Note: the PDK is modified. The flow below ran on IHP SG13G2 with a modified .lib file, in which the cells' delays, pin capacitances and power were randomly rescaled. The results are therefore not those of the original IHP SG13G2. The other PDK files (.lef, .gds, wire RC) are unchanged.

<file path="src/rtl/seq_mult_pkg.sv">
`default_nettype none
// ============================================================================
//  Module   : seq_mult_pkg
//  Purpose  : Shared types and constants for the sequential shift-add
//             multiplier: FSM state encoding, legal operand-width range
//             and the iteration-counter width helper.
//  Revision : 1.0 - initial release
// ============================================================================
package seq_mult_pkg;

    localparam int W_MIN = 2;
    localparam int W_MAX = 32;

    typedef enum logic [1:0] {
        IDLE = 2'd0,
        BUSY = 2'd1,
        DONE = 2'd2
    } state_t;

    // Ceiling log2. The counter holds W-1 down to 0, so clog2(W) bits suffice
    // for every legal W (W >= 2).
    function automatic int clog2(input int value);
        int r;
        int v;
        r = 0;
        v = value - 1;
        while (v > 0) begin
            r = r + 1;
            v = v >> 1;
        end
        return r;
    endfunction

endpackage : seq_mult_pkg
`default_nettype wire

</file>
<file path="src/rtl/seq_mult_addsub.sv">
`default_nettype none
// ============================================================================
//  Module   : seq_mult_addsub
//  Purpose  : Combinational (W+1)-bit adder/subtractor used as the partial
//             product accumulator of seq_mult.
//  Ports    : x   - (W+1)-bit accumulator input
//             y   - (W+1)-bit extended multiplicand (or zero)
//             sub - 1 selects s = x - y, 0 selects s = x + y
//             s   - (W+1)-bit result, wraps modulo 2^(W+1)
//  Revision : 1.0 - initial release
// ============================================================================
module seq_mult_addsub #(
    parameter int W = 4
) (
    input  logic [W:0] x,
    input  logic [W:0] y,
    input  logic       sub,
    output logic [W:0] s
);

    always_comb begin
        s = sub ? (x - y) : (x + y);
    end

endmodule : seq_mult_addsub
`default_nettype wire

</file>
<file path="src/rtl/seq_mult.sv">
`default_nettype none
// ============================================================================
//  Module   : seq_mult
//  Purpose  : W x W sequential shift-add multiplier, 2W-bit product after
//             W iteration cycles, start/done handshake. One result per
//             W+2 cycles.
//  Ports    : clk         - rising-edge clock
//             rst         - synchronous active-high reset
//             start       - request a multiply (sampled in IDLE only)
//             a, b        - multiplicand / multiplier, captured on start
//             signed_mode - two's-complement operands (SEQ_MULT_SIGNED_EN)
//             busy        - high while iterating
//             done        - one-cycle pulse when p becomes valid
//             p           - product, held until next accepted start
//  Config   : define SEQ_MULT_SIGNED_EN to build signed_mode support
//             (sign-extended add, final-iteration subtract, arithmetic
//             shift). Without it the unit is unsigned, add-only.
//  Revision : 1.0 - initial release
// ============================================================================
module seq_mult
    import seq_mult_pkg::*;
#(
    parameter int W = 4
) (
    input  logic           clk,
    input  logic           rst,
    input  logic           start,
    input  logic [W-1:0]   a,
    input  logic [W-1:0]   b,
`ifdef SEQ_MULT_SIGNED_EN
    input  logic           signed_mode,
`endif
    output logic           busy,
    output logic           done,
    output logic [2*W-1:0] p
);

    localparam int c_cnt_w = clog2(W);

    if (W < W_MIN || W > W_MAX) begin : g_bad_width
        $error("seq_mult: W out of supported range");
    end

    state_t             r_state;
    logic [W-1:0]       r_mcand;
    logic [W:0]         r_hi;
    logic [W-1:0]       r_lo;
    logic [c_cnt_w-1:0] r_cnt;
    logic               r_sgn;

    logic               w_sgn_in;
    logic               w_last;
    logic [W:0]         w_ext;
    logic [W:0]         w_y;
    logic               w_sub;
    logic [W:0]         w_sum;
    logic               w_fill;
    logic [W:0]         w_hi_nx;
    logic [W-1:0]       w_lo_nx;

`ifdef SEQ_MULT_SIGNED_EN
    assign w_sgn_in = signed_mode;
`else
    assign w_sgn_in = 1'b0;
`endif

    assign w_last = (r_cnt == '0);

    always_comb begin
        w_ext = r_sgn ? {r_mcand[W-1], r_mcand} : {1'b0, r_mcand};
        w_y   = r_lo[0] ? w_ext : '0;
`ifdef SEQ_MULT_SIGNED_EN
        // The multiplier's MSB carries weight -2^(W-1) in two's complement,
        // so its partial product is subtracted on the last iteration.
        w_sub  = r_sgn & w_last;
        w_fill = r_sgn & w_sum[W];
`else
        w_sub  = 1'b0;
        w_fill = 1'b0;
`endif
        // {hi,lo} >> 1 with the selected fill bit entering at the top.
        w_hi_nx = {w_fill, w_sum[W:1]};
        w_lo_nx = {w_sum[0], r_lo[W-1:1]};
    end

    seq_mult_addsub #(
        .W (W)
    ) u_addsub (
        .x   (r_hi),
        .y   (w_y),
        .sub (w_sub),
        .s   (w_sum)
    );

    always_ff @(posedge clk) begin
        if (rst) begin
            r_state <= IDLE;
            r_mcand <= '0;
            r_hi    <= '0;
            r_lo    <= '0;
            r_cnt   <= '0;
            r_sgn   <= 1'b0;
            busy    <= 1'b0;
            done    <= 1'b0;
            p       <= '0;
        end else begin
            case (r_state)
                IDLE: begin
                    done <= 1'b0;
                    if (start) begin
                        r_mcand <= a;
                        r_hi    <= '0;
                        r_lo    <= b;
                        r_cnt   <= c_cnt_w'(W - 1);
                        r_sgn   <= w_sgn_in;
                        p       <= '0;
                        busy    <= 1'b1;
                        r_state <= BUSY;
                    end
                end
                BUSY: begin
                    r_hi  <= w_hi_nx;
                    r_lo  <= w_lo_nx;
                    r_cnt <= r_cnt - 1'b1;
                    if (w_last) begin
                        p       <= {w_hi_nx[W-1:0], w_lo_nx};
                        busy    <= 1'b0;
                        done    <= 1'b1;
                        r_state <= DONE;
                    end
                end
                DONE: begin
                    done    <= 1'b0;
                    r_state <= IDLE;
                end
                default: begin
                    busy    <= 1'b0;
                    done    <= 1'b0;
                    r_state <= IDLE;
                end
            endcase
        end
    end

endmodule : seq_mult
`default_nettype wire

</file>
<file path="config.mk">
export PLATFORM = ihp-sg13g2
export DESIGN_NAME = seq_mult
export DESIGN_NICKNAME = d
export VERILOG_FILES = /design/src/rtl/seq_mult_pkg.sv /design/src/rtl/seq_mult_addsub.sv /design/src/rtl/seq_mult.sv
export SDC_FILE = /design/constraint.sdc
export NUM_CORES = 1
export LEC_CHECK = 0
export BUFFER_PORTS_ARGS = -buffer_cell sg13g2_buf_2
export CAP_MARGIN = 20
export CORE_UTILIZATION = 30
export CTS_CLUSTER_SIZE = 6
export DETAILED_ROUTE_END_ITERATION = 6
export LIB_FILES = /design/modified/sg13g2_stdcell_typ_1p20V_25C.lib
export SYNTH_ARGS = -nofsm -noshare
export SYNTH_HDL_FRONTEND = slang
export SYNTH_HIERARCHICAL = 1
export SYNTH_SLANG_ARGS = --single-unit
export TNS_END_PERCENT = 10
</file>
<file path="constraint.sdc">
create_clock -name clk -period 2.4 [get_ports clk]
set_input_delay 0.48 -clock clk [delete_from_list [all_inputs] [get_ports clk]]
set_output_delay 0.48 -clock clk [all_outputs]
set_load 0.02 [all_outputs]
</file>
<file path="ihp-sg13g2_excerpts/config.mk">
# Some lines of ihp-sg13g2/config.mk
# A value set with ?= is a default, which the design's own settings replace.
export DONT_USE_CELLS += \
sg13g2_lgcp_1 \
sg13g2_sighold \
sg13g2_slgcp_1 \
sg13g2_dfrbp_2
export IO_PLACER_V ?= Metal2
export IO_PLACER_H ?= Metal3
export CORE_MARGIN ?= 17.5
export PLACE_DENSITY ?= 0.65
export MIN_ROUTING_LAYER    ?= Metal2
export MAX_ROUTING_LAYER    ?= Metal5
</file>
<file path="ihp-sg13g2_excerpts/tech.lef">
# Some lines of ihp-sg13g2/lef/sg13g2_tech.lef
LAYER Metal1
  TYPE ROUTING ;
  DIRECTION HORIZONTAL ;
  PITCH 0.42 ;
  WIDTH 0.16 ;
END Metal1
LAYER Metal2
  TYPE ROUTING ;
  DIRECTION VERTICAL ;
  PITCH 0.48 ;
  WIDTH 0.20 ;
END Metal2
LAYER Metal3
  TYPE ROUTING ;
  DIRECTION HORIZONTAL ;
  PITCH 0.42 ;
  WIDTH 0.20 ;
END Metal3
LAYER Metal4
  TYPE ROUTING ;
  DIRECTION VERTICAL ;
  PITCH 0.48 ;
  WIDTH 0.20 ;
END Metal4
LAYER Metal5
  TYPE ROUTING ;
  DIRECTION HORIZONTAL ;
  PITCH 0.42 ;
  WIDTH 0.20 ;
END Metal5
# Some lines of ihp-sg13g2/lef/sg13g2_stdcell.lef
SITE CoreSite
  CLASS CORE ;
  SIZE 0.48 BY 3.78 ;
END CoreSite
</file>
<file path="ihp-sg13g2_excerpts/setRC.tcl">
# Some lines of ihp-sg13g2/setRC.tcl
# kohm/um and pF/um, for estimates until the routed wires are extracted.
set_layer_rc -layer Metal2 -resistance 2.53519E-03 -capacitance 1.69121E-04
set_layer_rc -layer Metal3 -resistance 1.54329E-03 -capacitance 1.82832E-04
set_layer_rc -layer Metal4 -resistance 6.31424E-04 -capacitance 1.66454E-04
set_layer_rc -layer Metal5 -resistance 6.84051E-04 -capacitance 8.57431E-05
set_wire_rc -signal -resistance 2.07259E-03 -capacitance 1.73072E-04
set_wire_rc -clock -resistance 2.48603E-03 -capacitance 1.44812E-04
</file>
<file path="ihp-sg13g2_excerpts/modified/cells.lib">
/* modified .lib (not the original values) */
/* An excerpt, not the whole library; the values are the modified ones that the flow read. Cells:
   for some kinds of gate, the type with the most total area after synthesis of run 1. It also
   covers part of the worst setup path after layout of run 1. Some of that path's arcs have their
   delay table, with only the index points near the path's slews and loads. Where several tables fit
   an arc's edges, the slowest sets its delay; tables that set no delay on this path are left out.
   The other tables are samples, cut to their first index points. Other cells, attributes and tables
   are omitted. */
/* /design/modified/sg13g2_stdcell_typ_1p20V_25C.lib (modified) */
library (sg13g2_stdcell_typ_1p20V_25C) {
  delay_model : table_lookup;
  capacitive_load_unit (1,pf);
  leakage_power_unit : "1pW";
  time_unit : "1ns";
  voltage_unit : "1V";
  nom_voltage : 1.2;
  power_lut_template (POWER_7x7ds1) {
    variable_1 : input_transition_time;
    variable_2 : total_output_net_capacitance;
  }
  lu_table_template (TIMING_DELAY_7x7ds1) {
    variable_1 : input_net_transition;
    variable_2 : total_output_net_capacitance;
  }
  power_lut_template (passive_POWER_7x1ds1) {
    variable_1 : input_transition_time;
  }
  cell (sg13g2_a21o_1) {
    area : 12.7008;
    pin (X) {
      direction : "output";
      function : "((A1*A2)+B1)";
      max_capacitance : 0.3;
      timing () {
        related_pin : "A1";
        timing_sense : positive_unate;
        timing_type : combinational;
        when : "!B1";
        cell_rise (TIMING_DELAY_7x7ds1) {
          index_1 ("0.0966, 0.174, 0.3294, 0.6408");
          index_2 ("0.001, 0.0234");
          values ( \
            "0.153969, 0.247446", \
            "0.187528, 0.282488", \
            "0.23696, 0.333725", \
            "0.306728, 0.410293" \
          );
        }
      }
    }
    pin (A1) {
      direction : "input";
      capacitance : 0.00214689;
    }
    pin (A2) {
      direction : "input";
      capacitance : 0.0022178;
    }
    pin (B1) {
      direction : "input";
      capacitance : 0.00207899;
    }
  }
  cell (sg13g2_a221oi_1) {
    area : 14.5152;
    cell_leakage_power : 168.906;
    pin (Y) {
      direction : "output";
      function : "!((A1*A2)+(B1*B2)+C1)";
      max_capacitance : 0.3;
      internal_power () {
        related_pin : "C1";
        rise_power (POWER_7x7ds1) {
          index_1 ("0.0186, 0.0966, 0.174");
          index_2 ("0.001, 0.0234");
          values ( \
            "0.00519788, 0.00563369", \
            "0.00499803, 0.00530037", \
            "0.00518577, 0.00530727" \
          );
        }
      }
    }
    pin (A1) {
      direction : "input";
      capacitance : 0.00234357;
    }
    pin (A2) {
      direction : "input";
      capacitance : 0.00237195;
    }
    pin (B1) {
      direction : "input";
      capacitance : 0.00231038;
    }
    pin (B2) {
      direction : "input";
      capacitance : 0.00238627;
    }
    pin (C1) {
      direction : "input";
      capacitance : 0.00225616;
    }
  }
  cell (sg13g2_and2_1) {
    area : 9.072;
    cell_leakage_power : 137.61;
    pin (X) {
      direction : "output";
      function : "(A*B)";
      max_capacitance : 0.3;
      timing () {
        related_pin : "A";
        timing_sense : positive_unate;
        timing_type : combinational;
        cell_rise (TIMING_DELAY_7x7ds1) {
          index_1 ("0.0966, 0.174, 0.3294");
          index_2 ("0.001, 0.0234, 0.039, 0.0648");
          values ( \
            "0.102427, 0.174975, 0.220347, 0.295004", \
            "0.124395, 0.197803, 0.24341, 0.318076", \
            "0.155445, 0.231886, 0.277238, 0.351519" \
          );
        }
      }
    }
    pin (A) {
      direction : "input";
      capacitance : 0.00259341;
    }
    pin (B) {
      direction : "input";
      capacitance : 0.00258684;
    }
  }
  cell (sg13g2_buf_16) {
    area : 45.36;
    cell_leakage_power : 1634.76;
    pin (X) {
      direction : "output";
      function : "A";
      max_capacitance : 4.8;
      timing () {
        related_pin : "A";
        timing_sense : positive_unate;
        timing_type : combinational;
        cell_rise (TIMING_DELAY_7x7ds1) {
          index_1 ("0.0186, 0.0966");
          index_2 ("0.001, 0.3744");
          values ( \
            "0.0917901, 0.213105", \
            "0.15352, 0.276793" \
          );
        }
      }
    }
    pin (A) {
      direction : "input";
      capacitance : 0.0151744;
    }
  }
  cell (sg13g2_dfrbpq_1) {
    area : 48.9888;
    cell_leakage_power : 714.722;
    pin (Q) {
      direction : "output";
      function : "IQ";
      max_capacitance : 0.3;
      timing () {
        related_pin : "CLK";
        timing_sense : non_unate;
        timing_type : rising_edge;
        cell_rise (TIMING_DELAY_7x7ds1) {
          index_1 ("0.0186, 0.0966, 0.174");
          index_2 ("0.001, 0.0234");
          values ( \
            "0.19539, 0.276945", \
            "0.242354, 0.324627", \
            "0.27444, 0.356563" \
          );
        }
      }
    }
    pin (CLK) {
      direction : "input";
      capacitance : 0.00218805;
      internal_power () {
        rise_power (passive_POWER_7x1ds1) {
          index_1 ("0.0186, 0.0966");
          values ( \
            "0.0144713, 0.0139653" \
          );
        }
      }
    }
    pin (D) {
      direction : "input";
      capacitance : 0.0011215;
    }
    pin (RESET_B) {
      direction : "input";
      capacitance : 0.00401846;
    }
    ff (IQ,IQN) {
      clear : "RESET_B'";
      clocked_on : "CLK";
      next_state : "D";
    }
  }
  cell (sg13g2_inv_1) {
    area : 5.4432;
    cell_leakage_power : 105.845;
    pin (Y) {
      direction : "output";
      function : "!(A)";
      max_capacitance : 0.3;
      timing () {
        related_pin : "A";
        timing_sense : negative_unate;
        timing_type : combinational;
        cell_rise (TIMING_DELAY_7x7ds1) {
          index_1 ("0.0186, 0.0966, 0.174");
          index_2 ("0.001, 0.0234, 0.039");
          values ( \
            "0.0232381, 0.0959335, 0.144795", \
            "0.0450117, 0.143938, 0.194746", \
            "0.055889, 0.181964, 0.238698" \
          );
        }
      }
    }
    pin (A) {
      direction : "input";
      capacitance : 0.00266673;
    }
  }
  cell (sg13g2_mux2_1) {
    area : 18.144;
    cell_leakage_power : 534.556;
    pin (X) {
      direction : "output";
      function : "(!S*A0)+(S*A1)";
      max_capacitance : 0.3;
      timing () {
        related_pin : "A0";
        timing_sense : positive_unate;
        timing_type : combinational;
        cell_rise (TIMING_DELAY_7x7ds1) {
          index_1 ("0.0186, 0.0966, 0.174");
          index_2 ("0.001, 0.0234");
          values ( \
            "0.0785401, 0.148746", \
            "0.113845, 0.184382", \
            "0.13787, 0.209294" \
          );
        }
      }
    }
    pin (A0) {
      direction : "input";
      capacitance : 0.00205761;
    }
    pin (A1) {
      direction : "input";
      capacitance : 0.00213461;
    }
    pin (S) {
      direction : "input";
      capacitance : 0.00373723;
    }
  }
  cell (sg13g2_nand2_1) {
    area : 7.2576;
    pin (Y) {
      direction : "output";
      function : "!(A*B)";
      max_capacitance : 0.3;
      timing () {
        related_pin : "A";
        timing_sense : negative_unate;
        timing_type : combinational;
        cell_fall (TIMING_DELAY_7x7ds1) {
          index_1 ("0.174, 0.3294, 0.6408");
          index_2 ("0.001, 0.0234");
          values ( \
            "0.0644572, 0.197174", \
            "0.0816673, 0.252012", \
            "0.106073, 0.332931" \
          );
        }
      }
    }
    pin (A) {
      direction : "input";
      capacitance : 0.00268391;
    }
    pin (B) {
      direction : "input";
      capacitance : 0.00276965;
    }
  }
  cell (sg13g2_nand2b_1) {
    area : 9.072;
    cell_leakage_power : 140.194;
    pin (Y) {
      direction : "output";
      function : "!(!A_N*B)";
      max_capacitance : 0.3;
    }
    pin (A_N) {
      direction : "input";
      capacitance : 0.00208523;
    }
    pin (B) {
      direction : "input";
      capacitance : 0.00281359;
    }
  }
  cell (sg13g2_nor2_1) {
    area : 7.2576;
    cell_leakage_power : 145.945;
    pin (Y) {
      direction : "output";
      function : "!(A+B)";
      max_capacitance : 0.3;
    }
    pin (A) {
      direction : "input";
      capacitance : 0.00276702;
    }
    pin (B) {
      direction : "input";
      capacitance : 0.00265634;
    }
  }
  cell (sg13g2_nor2_2) {
    area : 10.8864;
    pin (Y) {
      direction : "output";
      function : "!(A+B)";
      max_capacitance : 0.3;
      timing () {
        related_pin : "A";
        timing_sense : negative_unate;
        timing_type : combinational;
        cell_fall (TIMING_DELAY_7x7ds1) {
          index_1 ("0.0966, 0.174");
          index_2 ("0.001, 0.0234");
          values ( \
            "0.0811572, 0.152664", \
            "0.104728, 0.198848" \
          );
        }
      }
    }
    pin (A) {
      direction : "input";
      capacitance : 0.00528102;
    }
    pin (B) {
      direction : "input";
      capacitance : 0.00509993;
    }
  }
  cell (sg13g2_o21ai_1) {
    area : 9.072;
    cell_leakage_power : 200.091;
    pin (Y) {
      direction : "output";
      function : "!((A1+A2)*B1)";
      max_capacitance : 0.3;
      timing () {
        related_pin : "A2";
        timing_sense : negative_unate;
        timing_type : combinational;
        cell_rise (TIMING_DELAY_7x7ds1) {
          index_1 ("0.0186, 0.0966, 0.174");
          index_2 ("0.001, 0.0234");
          values ( \
            "0.0976679, 0.361328", \
            "0.146789, 0.420827", \
            "0.181265, 0.478948" \
          );
        }
      }
    }
    pin (A1) {
      direction : "input";
      capacitance : 0.00286582;
    }
    pin (A2) {
      direction : "input";
      capacitance : 0.00283951;
    }
    pin (B1) {
      direction : "input";
      capacitance : 0.00272819;
    }
  }
  cell (sg13g2_or2_1) {
    area : 9.072;
    cell_leakage_power : 202.215;
    pin (X) {
      direction : "output";
      function : "(A+B)";
      max_capacitance : 0.3;
      timing () {
        related_pin : "A";
        timing_sense : positive_unate;
        timing_type : combinational;
        cell_rise (TIMING_DELAY_7x7ds1) {
          index_1 ("0.0186, 0.0966");
          index_2 ("0.001, 0.0234");
          values ( \
            "0.0614397, 0.133352", \
            "0.101948, 0.174431" \
          );
        }
      }
    }
    pin (A) {
      direction : "input";
      capacitance : 0.00232062;
    }
    pin (B) {
      direction : "input";
      capacitance : 0.00215929;
    }
  }
  cell (sg13g2_tiehi) {
    area : 7.2576;
    cell_leakage_power : 127.745;
    pin (L_HI) {
      direction : "output";
      function : "1";
    }
  }
  cell (sg13g2_xnor2_1) {
    area : 14.5152;
    cell_leakage_power : 350.581;
    pin (Y) {
      direction : "output";
      function : "!(A^B)";
      max_capacitance : 0.3;
      timing () {
        related_pin : "A";
        timing_sense : positive_unate;
        timing_type : combinational;
        when : "B";
        cell_rise (TIMING_DELAY_7x7ds1) {
          index_1 ("0.0186, 0.0966");
          index_2 ("0.001, 0.0234");
          values ( \
            "0.11595, 0.224036", \
            "0.165217, 0.274868" \
          );
        }
      }
      internal_power () {
        related_pin : "B";
        rise_power (POWER_7x7ds1) {
          index_1 ("0.0186, 0.0966, 0.174");
          index_2 ("0.001, 0.0234");
          values ( \
            "0.00692055, 0.00689179", \
            "0.0066272, 0.00676435", \
            "0.00663205, 0.00677648" \
          );
        }
      }
    }
    pin (A) {
      direction : "input";
      capacitance : 0.00550935;
    }
    pin (B) {
      direction : "input";
      capacitance : 0.00498654;
    }
  }
}
</file>
The following results are with the modified .lib, not the original.
---- Use of the excerpt's cells after synthesis of run 1 ----
cells by type
  cell type         number  total area (sq um)
  dfrbpq_1          26      1273.7
  a221oi_1          14      203.2
  xnor2_1           10      145.2
  o21ai_1           14      127.0
  a21o_1            9       114.3
  nand2b_1          12      108.9
  nor2_1            12      87.1
  and2_1            7       63.5
  mux2_1            3       54.4
  nand2_1           7       50.8
  buf_16            1       45.4
  inv_1             8       43.5
  nor2_2            2       21.8
  or2_1             2       18.1
  tiehi             1       7.3
  other types (20)  45      497.1
  total             173     2861.2

---- Worst setup path after layout of run 1, arc by arc ----
With extracted wires. A load is pins plus wire; the timer also models wire resistance, so a delay can differ from the table's value at that load.
start of the path
  kind .................................... reg2reg
  clock arrival at the launching flip-flop .. 0.3328 ns
arcs
  cell type  timing arc  edges       wire delay to the input (ns)  input transition (ns)  load (pF)  arc delay (ns)
  dfrbpq_1   CLK->Q      rise->rise  0.0000                        0.0752                 0.0224     0.3078
  and2_1     A->X        rise->rise  0.0004                        0.1226                 0.0288     0.1982
  nor2_2     A->Y        rise->fall  0.0001                        0.1299                 0.0061     0.1098
  o21ai_1    A2->Y       fall->rise  0.0000                        0.0674                 0.0097     0.2328
  a21o_1     A1->X       rise->rise  0.0001                        0.2174                 0.0036     0.2123
  a22oi_1    B1->Y       rise->fall  0.0000                        0.0466                 0.0146     0.1419
  a21oi_2    A2->Y       fall->rise  0.0002                        0.1968                 0.0069     0.1555
  xnor2_1    A->Y        rise->rise  0.0000                        0.0938                 0.0073     0.1944
  nand2_1    A->Y        rise->fall  0.0001                        0.1793                 0.0030     0.0772
  a21oi_1    A1->Y       fall->rise  0.0000                        0.0558                 0.0025     0.0901
end of the path
  arrival time ............................ 2.0537 ns
  data required time ...................... 2.5781 ns
  slack ................................... 0.5244 ns

The following results are with the modified .lib, not the original.
==> metrics.txt, run 1 <==
vias per cell 5.57; vias 1,326; largest net degree at the start of global routing 9; WHS Endpoint r_mcand[2]; Buffers on Ports 20; Yosys cell types 35; WL per Instance 21.7 microns; launch point of the worst reg-to-reg path r_lo[0]; hpwl dp 4060 microns; Mean Syn Cell Area 16.5 sq um; Setup WS pre-CTS 0.473 ns; Final Power 1.14 mW; number of DRC markers in iteration 0 90; Req. time, crit path 2.58 ns; die width 133 microns; total track usage 0.0426; ratio of final minimum period to clock period 0.781; CP Max Fanout 6; Final Max Slew Viols 0; clock buffer depth 2; Hold Startpoint a[2]; CP bufs+invs 0; Routed Antenna Nets 0; final setup TNS 0 ns; # Taps 0; layout cell share with drive strength beyond 1 0.151; Placed Instances 231; yosys warns 4; Synth top area share 0.445; FILL cells 627; Die Span Y 133 microns; Leakage 780 nW; Slew HR 0.793; Period minus WS final 1.88 ns; Crit. End Element flop; Clock Latency Late Sink 0.33 ns; Fmax achieved 0.533 GHz; Fin. Hold Viols 0; most used flip-flop cell after synthesis dfrbpq_1; core area 9160 sq um; critical path arrival 2.05 ns; Setup WS post-layout 0.524 ns; top cells by count, synth dfrbpq_1 (26), a221oi_1 (14), o21ai_1 (14); sequential-to-total area share from yosys stat 0.445; cells along the critical path and2_1 -> nor2_2 -> o21ai_1 -> a21o_1 -> a22oi_1 -> a21oi_2 -> xnor2_1 -> nand2_1 -> a21oi_1; CP delay by family, top compound AO/OA/AOI/OAI gates; fin nets 249; unrepaired setup endpoints after global routing false; Reg clk slew, reported paths 0.08 ns; endpoints failing setup 0; total gr overflow 0; CP startpoint kind flop; floorplan row count 25; vias in the first global route 1,414; hold path depth 3; most numerous cell in the Yosys netlist dfrbpq_1; FF-to-FF End r_hi[3]; Worst Skew 0.00655 ns; Reg2Reg Setup Slack 0.52 ns; final cell count without fillers 238; gpl congestion 0.470; buffer count from post-CTS setup fixing 0; crit-path max cell delay 0.31 ns; Syn Inst Count 173; Slowest-stage cell, CP dfrbpq_1; R2R cell count 9; number of CTS-inserted buffers 5; area grow syn2layout 16.7%; max cap viols 0; IO Count 21; worst hold-check path type in -> reg; CTS sink cnt 26; peak supply drop 0.00692 V; first-pass GRT wire length 8400 microns; WL final 5170 microns; leading area contributor after synthesis dfrbpq_1; ant diodes 0; clk root buf buf_4; number of synthesized register bits 26; total iterations of the first detailed-routing run 4; antenna violations before repair 0; Least-Margin Pin Slew 0.520 ns; TritonCTS clock tree done; Netlist Area Pre-Place 2860 sq um; cts repair resizes 0; dominant cells by area after synthesis dfrbpq_1 (45%), a221oi_1 (7.1%), xnor2_1 (5.1%), o21ai_1 (4.4%), a21oi_1 (4.1%); outcome finished clean; Remaining DRCs 0; Die ar. 17,600 sq um; H-tree Lvls 2; Core Util, Final 0.364; PwrDens 341 nW/um^2; CP Class reg -> reg; initial core utilization 0.312; max-fanout violation count 0; cts hold-fix bufs 0
## area by class of cell
| class | count | area, sq um | area share |
|---|---|---|---|
| inverter | 9 | 61.7 | 0.0185 |
| multi-input combinational | 127 | 1370 | 0.411 |
| sequential | 26 | 1270 | 0.382 |
| clock buffer | 7 | 90.7 | 0.0272 |
| timing repair buffer | 33 | 278 | 0.0832 |
| tie | 36 | 261 | 0.0783 |
## where the power goes
part | switching (mW) | total, mW | internal [mW]
Combinational | 0.0680 | 0.123 | 0.0554
Sequential | 0.0150 | 0.818 | 0.803
Clock | 0.0832 | 0.198 | 0.114
## how the worst max path moves through the flow
stage	from	endpoint	slack, ns	depth (start not counted)
finish	r_lo[0]	r_hi[3]	0.52	9
global route	r_lo[0]	r_hi[3]	0.27	9
CTS	r_lo[0]	r_hi[3]	0.50	9
detailed placement	start	p[3]	0.47	5
global placement	start	p[3]	0.49	5
floorplan	r_lo[0]	p[7]	0.74	9
## metal layers
metal   part of all wire  up-vias  routed length, microns  GRT usage
Metal1                 -      724                       -          -
Metal5           0.00019        -                       1          0
Metal2              0.53      579                    2730      0.104
Metal3              0.46       21                    2380     0.0704
Metal4             0.012        2                      63          0
## worst min-delay path: stages
cell and delay (ns):
buf_2 0.09, nand3_1 0.04, a21oi_1 0.06
## through the flow
step / hold WS, ns / area, sq um
2_1_floorplan: 0.359 / 3110
3_3_place_gp: 0.376 / 3250
3_5_place_dp: 0.384 / 3250
4_1_cts: 0.368 / 3340
5_1_grt: 0.359 / 3340
6_report: 0.375 / 3340
## sequential cells by signal, indices dropped and copies added (netlist names)
register	flops
r_mcand	4
r_cnt	2
r_lo	4
done	1
r_hi	4
busy	1
p	8
r_state	2
## cells by family after synthesis
group / after synthesis / synth area share
DFF: 26 / 0.445
AOI/OAI and AO/OA: 53 / 0.209
other: 2 / 0.00507
and+or+nand+nor: 59 / 0.191
buffers and inverters: 18 / 0.0698
muxes: 3 / 0.0190
xor gates and xnor gates: 12 / 0.0609
## cell usage in the layout, fill, tap and decap left out, types with 5 or more instances in the layout
master	synthesis	final
dfrbpq_1	26	26
tiehi	1	26
buf_2	2	23
o21ai_1	14	14
a221oi_1	14	14
a21oi_1	13	13
nand2b_1	12	12
nor2_1	12	12
buf_1	3	12
tielo	1	10
xnor2_1	10	10
a21o_1	9	9
inv_1	8	8
and2_1	7	7
nand2_1	7	7
nand3_1	5	5
buf_4	2	5
(Power assumes the default switching activity.)
==> run 2: changes to the inputs <==
--- a/config.mk
+++ b/config.mk
@@ -5,6 +5,7 @@
 export SDC_FILE = /design/constraint.sdc
 export NUM_CORES = 1
 export LEC_CHECK = 0
+export ABC_AREA = 1
 export BUFFER_PORTS_ARGS = -buffer_cell sg13g2_buf_2
 export CAP_MARGIN = 20
 export CORE_UTILIZATION = 30
==> constraint.sdc (replaced) <==
create_clock -name clk -period 1.6 [get_ports clk]
set_input_delay 0.32 -clock clk [delete_from_list [all_inputs] [get_ports clk]]
set_output_delay 0.32 -clock clk [all_outputs]
set_load 0.02 [all_outputs]
The following results are with the modified .lib, not the original.
==> run 2 against run 1 <==
Effect of this change: routed wire length is 9.3% lower; global-route usage is 0.45 points lower; sequential power grew 54%; via count fell by 0.75%; synthesized cell count is 32% higher; first-iteration DRC count decreased by 51%; setup slack worse by 0.41 ns; critical endpoint is now p[6].
==> metrics.txt, run 2 <==
outcome finished clean (unchanged); floorplan row count 25 (unchanged); number of synthesized register bits 26 (unchanged); vias per cell 4.54 (was 5.57); Syn Inst Count 228 (was 173); number of DRC markers in iteration 0 44 (was 90); Buffers on Ports 20 (unchanged); Remaining DRCs 0 (unchanged); sequential-to-total area share from yosys stat 0.435 (was 0.445); launch point of the worst reg-to-reg path r_lo[0] (unchanged); DP Area 3330 sq um (was 3250 sq um); unrepaired setup endpoints after global routing true (was false); H-tree Lvls 2 (unchanged); ratio of final minimum period to clock period 0.928 (was 0.781); top cells by count, synth nand2_1 (59), inv_1 (47), nand3_1 (43) (was dfrbpq_1 (26), a221oi_1 (14), o21ai_1 (14)); dominant cells by area after synthesis dfrbpq_1 (43%), nand2_1 (15%), nand3_1 (13%), inv_1 (8.7%), nand2b_1 (5.6%) (was dfrbpq_1 (45%), a221oi_1 (7.1%), xnor2_1 (5.1%), o21ai_1 (4.4%), a21oi_1 (4.1%)); Slew HR 0.898 (was 0.793); first-pass GRT wire length 7700 microns (was 8400 microns); clock share of power 0.165 (was 0.174); peak supply drop 0.00579 V (was 0.00692 V); Die Span Y 134 microns (was 133 microns); critical path arrival 1.69 ns (was 2.05 ns); Synth top area share 0.435 (was 0.445); WHS Endpoint r_state[1] (was r_mcand[2]); largest net degree at the start of global routing 9 (unchanged); area grow syn2layout 18.8% (was 16.7%); Leakage 774 nW (was 780 nW); Final Max Slew Viols 0 (unchanged); WL final 4690 microns (was 5170 microns); max-fanout violation count 0 (unchanged); IO Count 21 (unchanged); Metal2 WL 2670 microns (was 2730 microns); Net Switching 313 uW (was 166 uW); most numerous cell in the Yosys netlist nand2_1 (was dfrbpq_1); main combinational cell family by area after synthesis simple AND/OR/NAND/NOR gates (was compound AO/OA/AOI/OAI gates); post-synthesis compound-gate area fraction 0.00805 (was 0.209); Fin. Hold Viols 0 (unchanged); number of CTS-inserted buffers 5 (unchanged); clk root buf buf_4 (unchanged); FILL cells 646 (was 627); FF-to-FF End p[6] (was r_hi[3]); combinational cell fraction of total power 0.146 (was 0.108); simple-gate share of the synthesized area 0.391 (was 0.191); Fmax achieved 0.673 GHz (was 0.533 GHz); layout cell share with drive strength beyond 1 0.214 (was 0.151); hpwl dp 3670 microns (was 4060 microns); Metal4 wirelength from detailed routing 28 microns (was 63 microns); gpl congestion 0.474 (was 0.470); worst hold-check path type in -> reg (unchanged); XOR/XNOR Fraction of Synth Area 0.0198 (was 0.0609); Placed Instances 281 (was 231); CTS sink cnt 26 (unchanged); vias in the first global route 1,319 (was 1,414); PwrDens 527 nW/um^2 (was 341 nW/um^2); CP startpoint kind flop (unchanged); total gr overflow 0 (unchanged); Internal 1.52 mW (was 972 uW); vias 1,316 (was 1,326); Setup WS post-layout 0.115 ns (was 0.524 ns); die width 134 microns (was 133 microns); yosys warns 4 (unchanged); commonest non-fill, non-tap cell in the layout nand2_1; total iterations of the first detailed-routing run 4 (unchanged); max cap viols 0 (unchanged); # Taps 0 (unchanged); ant diodes 0 (unchanged); fin nets 301 (was 249); Setup WS pre-CTS 0.0463 ns (was 0.473 ns); WL per Instance 16.2 microns (was 21.7 microns); CP Max Fanout 5 (was 6); routed wl Metal3 1990 microns (was 2380 microns); Least-Margin Pin Slew 0.255 ns (was 0.520 ns); Reg area 1280 sq um (was 1270 sq um); Top reg by flops p (unchanged); power share of the sequential group 0.688 (was 0.718); Clock Latency Late Sink 0.34 ns (was 0.33 ns); TritonCTS clock tree done (unchanged); core area 9300 sq um (was 9160 sq um); commonest cells after routing, fill and taps aside nand2_1 (50), inv_1 (44), nand3_1 (43), tiehi (26), dfrbpq_1 (25) (was dfrbpq_1 (26), tiehi (26), buf_2 (23), o21ai_1 (14), a221oi_1 (14)); Worst Skew 0.00922 ns (was 0.00655 ns); clock buffer depth 2 (unchanged); Req. time, crit path 1.80 ns (was 2.58 ns); Multi-input gate area 1260 sq um (was 1370 sq um); Largest register FFs 8 (unchanged); initial core utilization 0.315 (was 0.312); Post-Layout Inst Area 3480 sq um (was 3340 sq um); post-synthesis mux area share 0 (was 0.0190); Reg clk slew, reported paths 0.08 ns (about the same); endpoints failing setup 0 (unchanged); Yosys cell types 21 (was 35); Routed Antenna Nets 0 (unchanged); antenna violations before repair 0 (unchanged); most used flip-flop cell after synthesis dfrbpq_1 (unchanged); Netlist Area Pre-Place 2930 sq um (was 2860 sq um); R2R cell count 15 (was 9); Mean Syn Cell Area 12.9 sq um (was 16.5 sq um); Reg2Reg Setup Slack 0.11 ns (was 0.52 ns); Hold Startpoint rst (was a[2]); Die ar. 17,900 sq um (was 17,600 sq um); final cell count without fillers 290 (was 238); total track usage 0.0381 (was 0.0426); Period minus WS final 1.49 ns (was 1.88 ns); switching share of power 0.171 (was 0.146); Crit. End Element flop (unchanged); leading area contributor after synthesis dfrbpq_1 (unchanged); cts hold-fix bufs 0 (unchanged); hold path depth 2 (was 3); CP Class reg -> reg (unchanged)
## run 2: final cells by class
cell class,count,share of cell area
sequential,26,0.367
tie,31,0.0647
timing repair buffer,31,0.0808
clock buffer,7,0.0261
multi-input combinational,141,0.362
inverter,54,0.100
## run 2: worst max path at each step
| stage | startpoint | to | slack [ns] | cells past startpoint |
|---|---|---|---|---|
| after global placement | r_lo[0] | p[6] | 0.09 | 15 |
| after global routing | r_lo[0] | p[6] | -0.03 | 15 |
| after detailed placement | r_lo[0] | p[6] | 0.05 | 15 |
| final | r_lo[0] | p[6] | 0.11 | 15 |
| after CTS | r_lo[0] | p[6] | 0.01 | 16 |
| after floorplan | r_lo[0] | p[6] | 0.21 | 16 |
## run 2: kinds of logic (layout without fill, tap and decap cells)
kind of cell	count (synthesis)	count (layout)
DFF	26	26
AOI/OAI and AO/OA	2	2
and+or+nand+nor	135	135
buffers and inverters	59	92
other	2	31
xor gates and xnor gates	4	4
## run 2: worst max-delay path, stage by stage, from the launching register on
cell and delay [ns]:
dfrbpq_2 0.28, nand2_2 0.07, inv_4 0.04, inv_4 0.03, nand2_2 0.04, nand3_1 0.10
nand3_1 0.09, nand3_1 0.10, nand2_2 0.06, nand2_2 0.05, nand2_2 0.04, xor2_1 0.17
nand3_1 0.12, nand3_1 0.08, nand3_1 0.07, inv_1 0.04
## run 2: what timing repair did
action                                  4_1_cts  5_1_grt
gates resized for setup                       0       15
setup buffers                                 0        2
endpoints found under the setup margin        0        5
## run 2: metrics by stage
step / TNS, ns / utilization / hold WS (ns) / total power [mW]
3_5_place_dp: 0 / 0.358 / 0.386 / 1.54
3_3_place_gp: 0 / 0.358 / 0.384 / 1.54
5_1_grt: -0.0611 / 0.374 / 0.165 / 1.91
2_1_floorplan: 0 / - / 0.366 / 1.48
6_report: 0 / 0.374 / 0.173 / 1.83
4_1_cts: 0 / 0.368 / 0.164 / 1.84
## run 2: power by group through the flow
stage                     sequential (mW)  combinational, mW  clock [mW]
after floorplan                      1.29              0.181           0
final                                1.26              0.268       0.303
after global routing                 1.26              0.307       0.336
after detailed placement             1.29              0.259           0
after global placement               1.28              0.256           0
after CTS                            1.26              0.261       0.314
## run 2: metal layers
layer   track usage  up-vias  share of wire
Metal5            0        -              0
Metal2       0.0951      515           0.57
Metal1            -      793              -
Metal3       0.0611        8           0.42
Metal4            0        0         0.0060
==> run 3: changes to the inputs <==
--- a/config.mk
+++ b/config.mk
@@ -8,10 +8,11 @@
 export ABC_AREA = 1
 export BUFFER_PORTS_ARGS = -buffer_cell sg13g2_buf_2
 export CAP_MARGIN = 20
-export CORE_UTILIZATION = 30
+export CORE_UTILIZATION = 49
 export CTS_CLUSTER_SIZE = 6
 export DETAILED_ROUTE_END_ITERATION = 6
 export LIB_FILES = /design/modified/sg13g2_stdcell_typ_1p20V_25C.lib
+export PLACE_DENSITY = 0.73
 export SYNTH_ARGS = -nofsm -noshare
 export SYNTH_HDL_FRONTEND = slang
 export SYNTH_HIERARCHICAL = 1
The following results are with the modified .lib, not the original.
==> run 3 against run 2 <==
Effect of this change: register-to-register slack worse by 0.08 ns; combinational power down 1%; final cell count up 2.1%; count of clock-buffer cells in the layout unchanged; sequential share of layout area down 0.27 points; critical path depth unchanged; non-clock buffer count up 6; design area up 0.73%; worst hold slack better by 0.023 ns; global-route usage up 1.1 points; routed wire length down 7.7%; via count up 2.6%.
==> metrics.txt, run 3 (synthesis gave the netlist of run 2 again) <==
Fin. Hold Viols 0 (unchanged); Crit. End Element flop (unchanged); launch point of the worst reg-to-reg path r_lo[0] (unchanged); CP Class reg -> reg (unchanged); Reg clk slew, reported paths 0.08 ns (about the same); vias 1,350 (was 1,316); CP startpoint kind flop (unchanged); # Taps 0 (unchanged); Setup WS post-layout 0.0333 ns (was 0.115 ns); initial core utilization 0.505 (was 0.315); Slowest-stage cell, CP dfrbpq_2 (unchanged); clock buffer depth 2 (unchanged); FF-to-FF End p[5] (was p[6]); Remaining DRCs 0 (unchanged); hpwl dp 3400 microns (was 3670 microns); core area 5810 sq um (was 9300 sq um); die width 112 microns (was 134 microns); TritonCTS clock tree done (unchanged); clock share of power 0.163 (was 0.165); switching share of power 0.166 (was 0.171); Clock Latency Late Sink 0.33 ns (was 0.34 ns); Top reg by flops p (unchanged); floorplan row count 20 (was 25); Final Max Slew Viols 0 (unchanged); unrepaired setup endpoints after global routing true (unchanged); number of CTS-inserted buffers 5 (unchanged); area grow syn2layout 19.6% (was 18.8%); total track usage 0.0494 (was 0.0381); largest net degree at the start of global routing 9 (unchanged); max-fanout violation count 0 (unchanged); commonest cells after routing, fill and taps aside nand2_1 (51), inv_1 (43), nand3_1 (43), tiehi (26), dfrbpq_1 (25) (was nand2_1 (50), inv_1 (44), nand3_1 (43), tiehi (26), dfrbpq_1 (25)); Least-Margin Pin Slew 0.247 ns (was 0.255 ns); ant diodes 0 (unchanged); R2R cell count 15 (unchanged); CP Max Fanout 5 (unchanged); Buffers on Ports 20 (unchanged); PwrDens 520 nW/um^2 (was 527 nW/um^2); total iterations of the first detailed-routing run 4 (unchanged); outcome finished clean (unchanged); Setup WS pre-CTS 0.0417 ns (was 0.0463 ns); cells along the critical path nand2_2 -> inv_4 -> inv_4 -> nand2_2 -> nand2_2 -> nand2b_1 -> nand2_2 -> nand2_2 -> and2_1 -> buf_1 -> xor2_1 -> nand3_1 -> nand3_1 -> nand3_1 -> inv_1 (was nand2_2 -> inv_4 -> inv_4 -> nand2_2 -> nand3_1 -> nand3_1 -> nand3_1 -> nand2_2 -> nand2_2 -> nand2_2 -> xor2_1 -> nand3_1 -> nand3_1 -> nand3_1 -> inv_1); Period minus WS final 1.57 ns (was 1.49 ns); critical path arrival 1.77 ns (was 1.69 ns); power share of the sequential group 0.693 (was 0.688); Net Switching 303 uW (was 313 uW); layout cell share with drive strength beyond 1 0.199 (was 0.214); total gr overflow 0 (unchanged); vias in the first global route 1,349 (was 1,319); Internal 1.52 mW (about the same); Metal4 wirelength from detailed routing 129 microns (was 28 microns); H-tree Lvls 2 (unchanged); CTS sink cnt 26 (unchanged); cell mode on critical path nand2_2 (was nand3_1); ratio of final minimum period to clock period 0.979 (was 0.928); top sig layer Metal4 (unchanged); fin nets 307 (was 301); antenna violations before repair 0 (unchanged); vias per cell 4.56 (was 4.54); endpoints failing setup 0 (unchanged); Metal2 WL 2510 microns (was 2670 microns); Worst Setup EP p[5] (was p[6]); Req. time, crit path 1.80 ns (about the same); Die ar. 12,600 sq um (was 17,900 sq um); crit-path max cell delay 0.29 ns (was 0.28 ns); Reg2Reg Setup Slack 0.03 ns (was 0.11 ns); worst hold-check path type in -> reg (unchanged); clk root buf buf_4 (unchanged); commonest non-fill, non-tap cell in the layout nand2_1 (unchanged); WL final 4330 microns (was 4690 microns); Fmax achieved 0.638 GHz (was 0.673 GHz); first-pass GRT wire length 7110 microns (was 7700 microns); crit path from r_lo[0] (unchanged); max cap viols 0 (unchanged); routed wl Metal3 1690 microns (was 1990 microns); IO Count 21 (unchanged); gpl congestion 0.467 (was 0.474); Largest register FFs 8 (unchanged); Leakage 300 nW (was 774 nW); Worst Skew 0.0113 ns (was 0.00922 ns); Final Power 1.82 mW (was 1.83 mW); Routed Antenna Nets 0 (unchanged); Slew HR 0.901 (was 0.898); WL per Instance 14.6 microns (was 16.2 microns); number of DRC markers in iteration 0 65 (was 44); Die Span Y 112 microns (was 134 microns); peak supply drop 0.0130 V (was 0.00579 V); combinational cell fraction of total power 0.145 (was 0.146)
[run 3: layout make-up]
type	count	area, sq um
fillers	350	2300
flip-flops and latches	26	1280
repair buffers	37	305
multi-input cells	141	1260
inverters	54	354
tie cells	31	225
clock buffers	7	90.7
[run 3: power by group through the flow]
stage / combinational, mW / clock, mW / sequential [mW]
finish: 0.264 / 0.297 / 1.26
global route: 0.303 / 0.334 / 1.27
CTS: 0.252 / 0.306 / 1.26
detailed placement: 0.251 / 0 / 1.29
global placement: 0.249 / 0 / 1.28
floorplan: 0.181 / 0 / 1.29
[run 3: how the worst min path moves through the flow]
stage / from / to / cells after the start
floorplan: r_cnt[1] / r_cnt[1] / 4
global placement: busy / busy / 3
detailed placement: done / done / 3
CTS: rst / r_state[1] / 2
global route: rst / r_state[1] / 2
finish: rst / r_state[1] / 2
[run 3: critical path, delay by kind of cell, from the launching register on]
| kind | cells | cell delay, ns |
|---|---|---|
| and+or+nand+nor | 10 | 0.72 |
| xor gates and xnor gates | 1 | 0.18 |
| buffers and inverters | 4 | 0.25 |
| DFF | 1 | 0.29 |
[run 3: metrics by stage]
| step | hold WS [ns] | setup TNS, ns | instances | util | instance area [sq um] |
|---|---|---|---|---|---|
| global route | 0.188 | -0.396 | 296 | 0.604 | 3510 |
| global placement | 0.386 | 0 | 282 | 0.571 | 3310 |
| floorplan | 0.366 | 0 | 257 | - | 3140 |
| finish | 0.196 | 0 | 296 | 0.604 | 3510 |
| CTS | 0.182 | 0 | 289 | 0.587 | 3410 |
| detailed placement | 0.393 | 0 | 282 | 0.571 | 3310 |
[run 3: per-layer routing]
| layer | global-route usage | vias to the layer above |
|---|---|---|
| Metal4 | 0 | 0 |
| Metal5 | 0 | - |
| Metal3 | 0.0743 | 27 |
| Metal2 | 0.131 | 517 |
| Metal1 | - | 806 |
[run 3: timing repair]
action                                  in CTS  in global routing
gates resized for setup                      0                 16
hold buffers                                 0                  0
setup buffers                                0                  7
endpoints found under the setup margin       0                  7
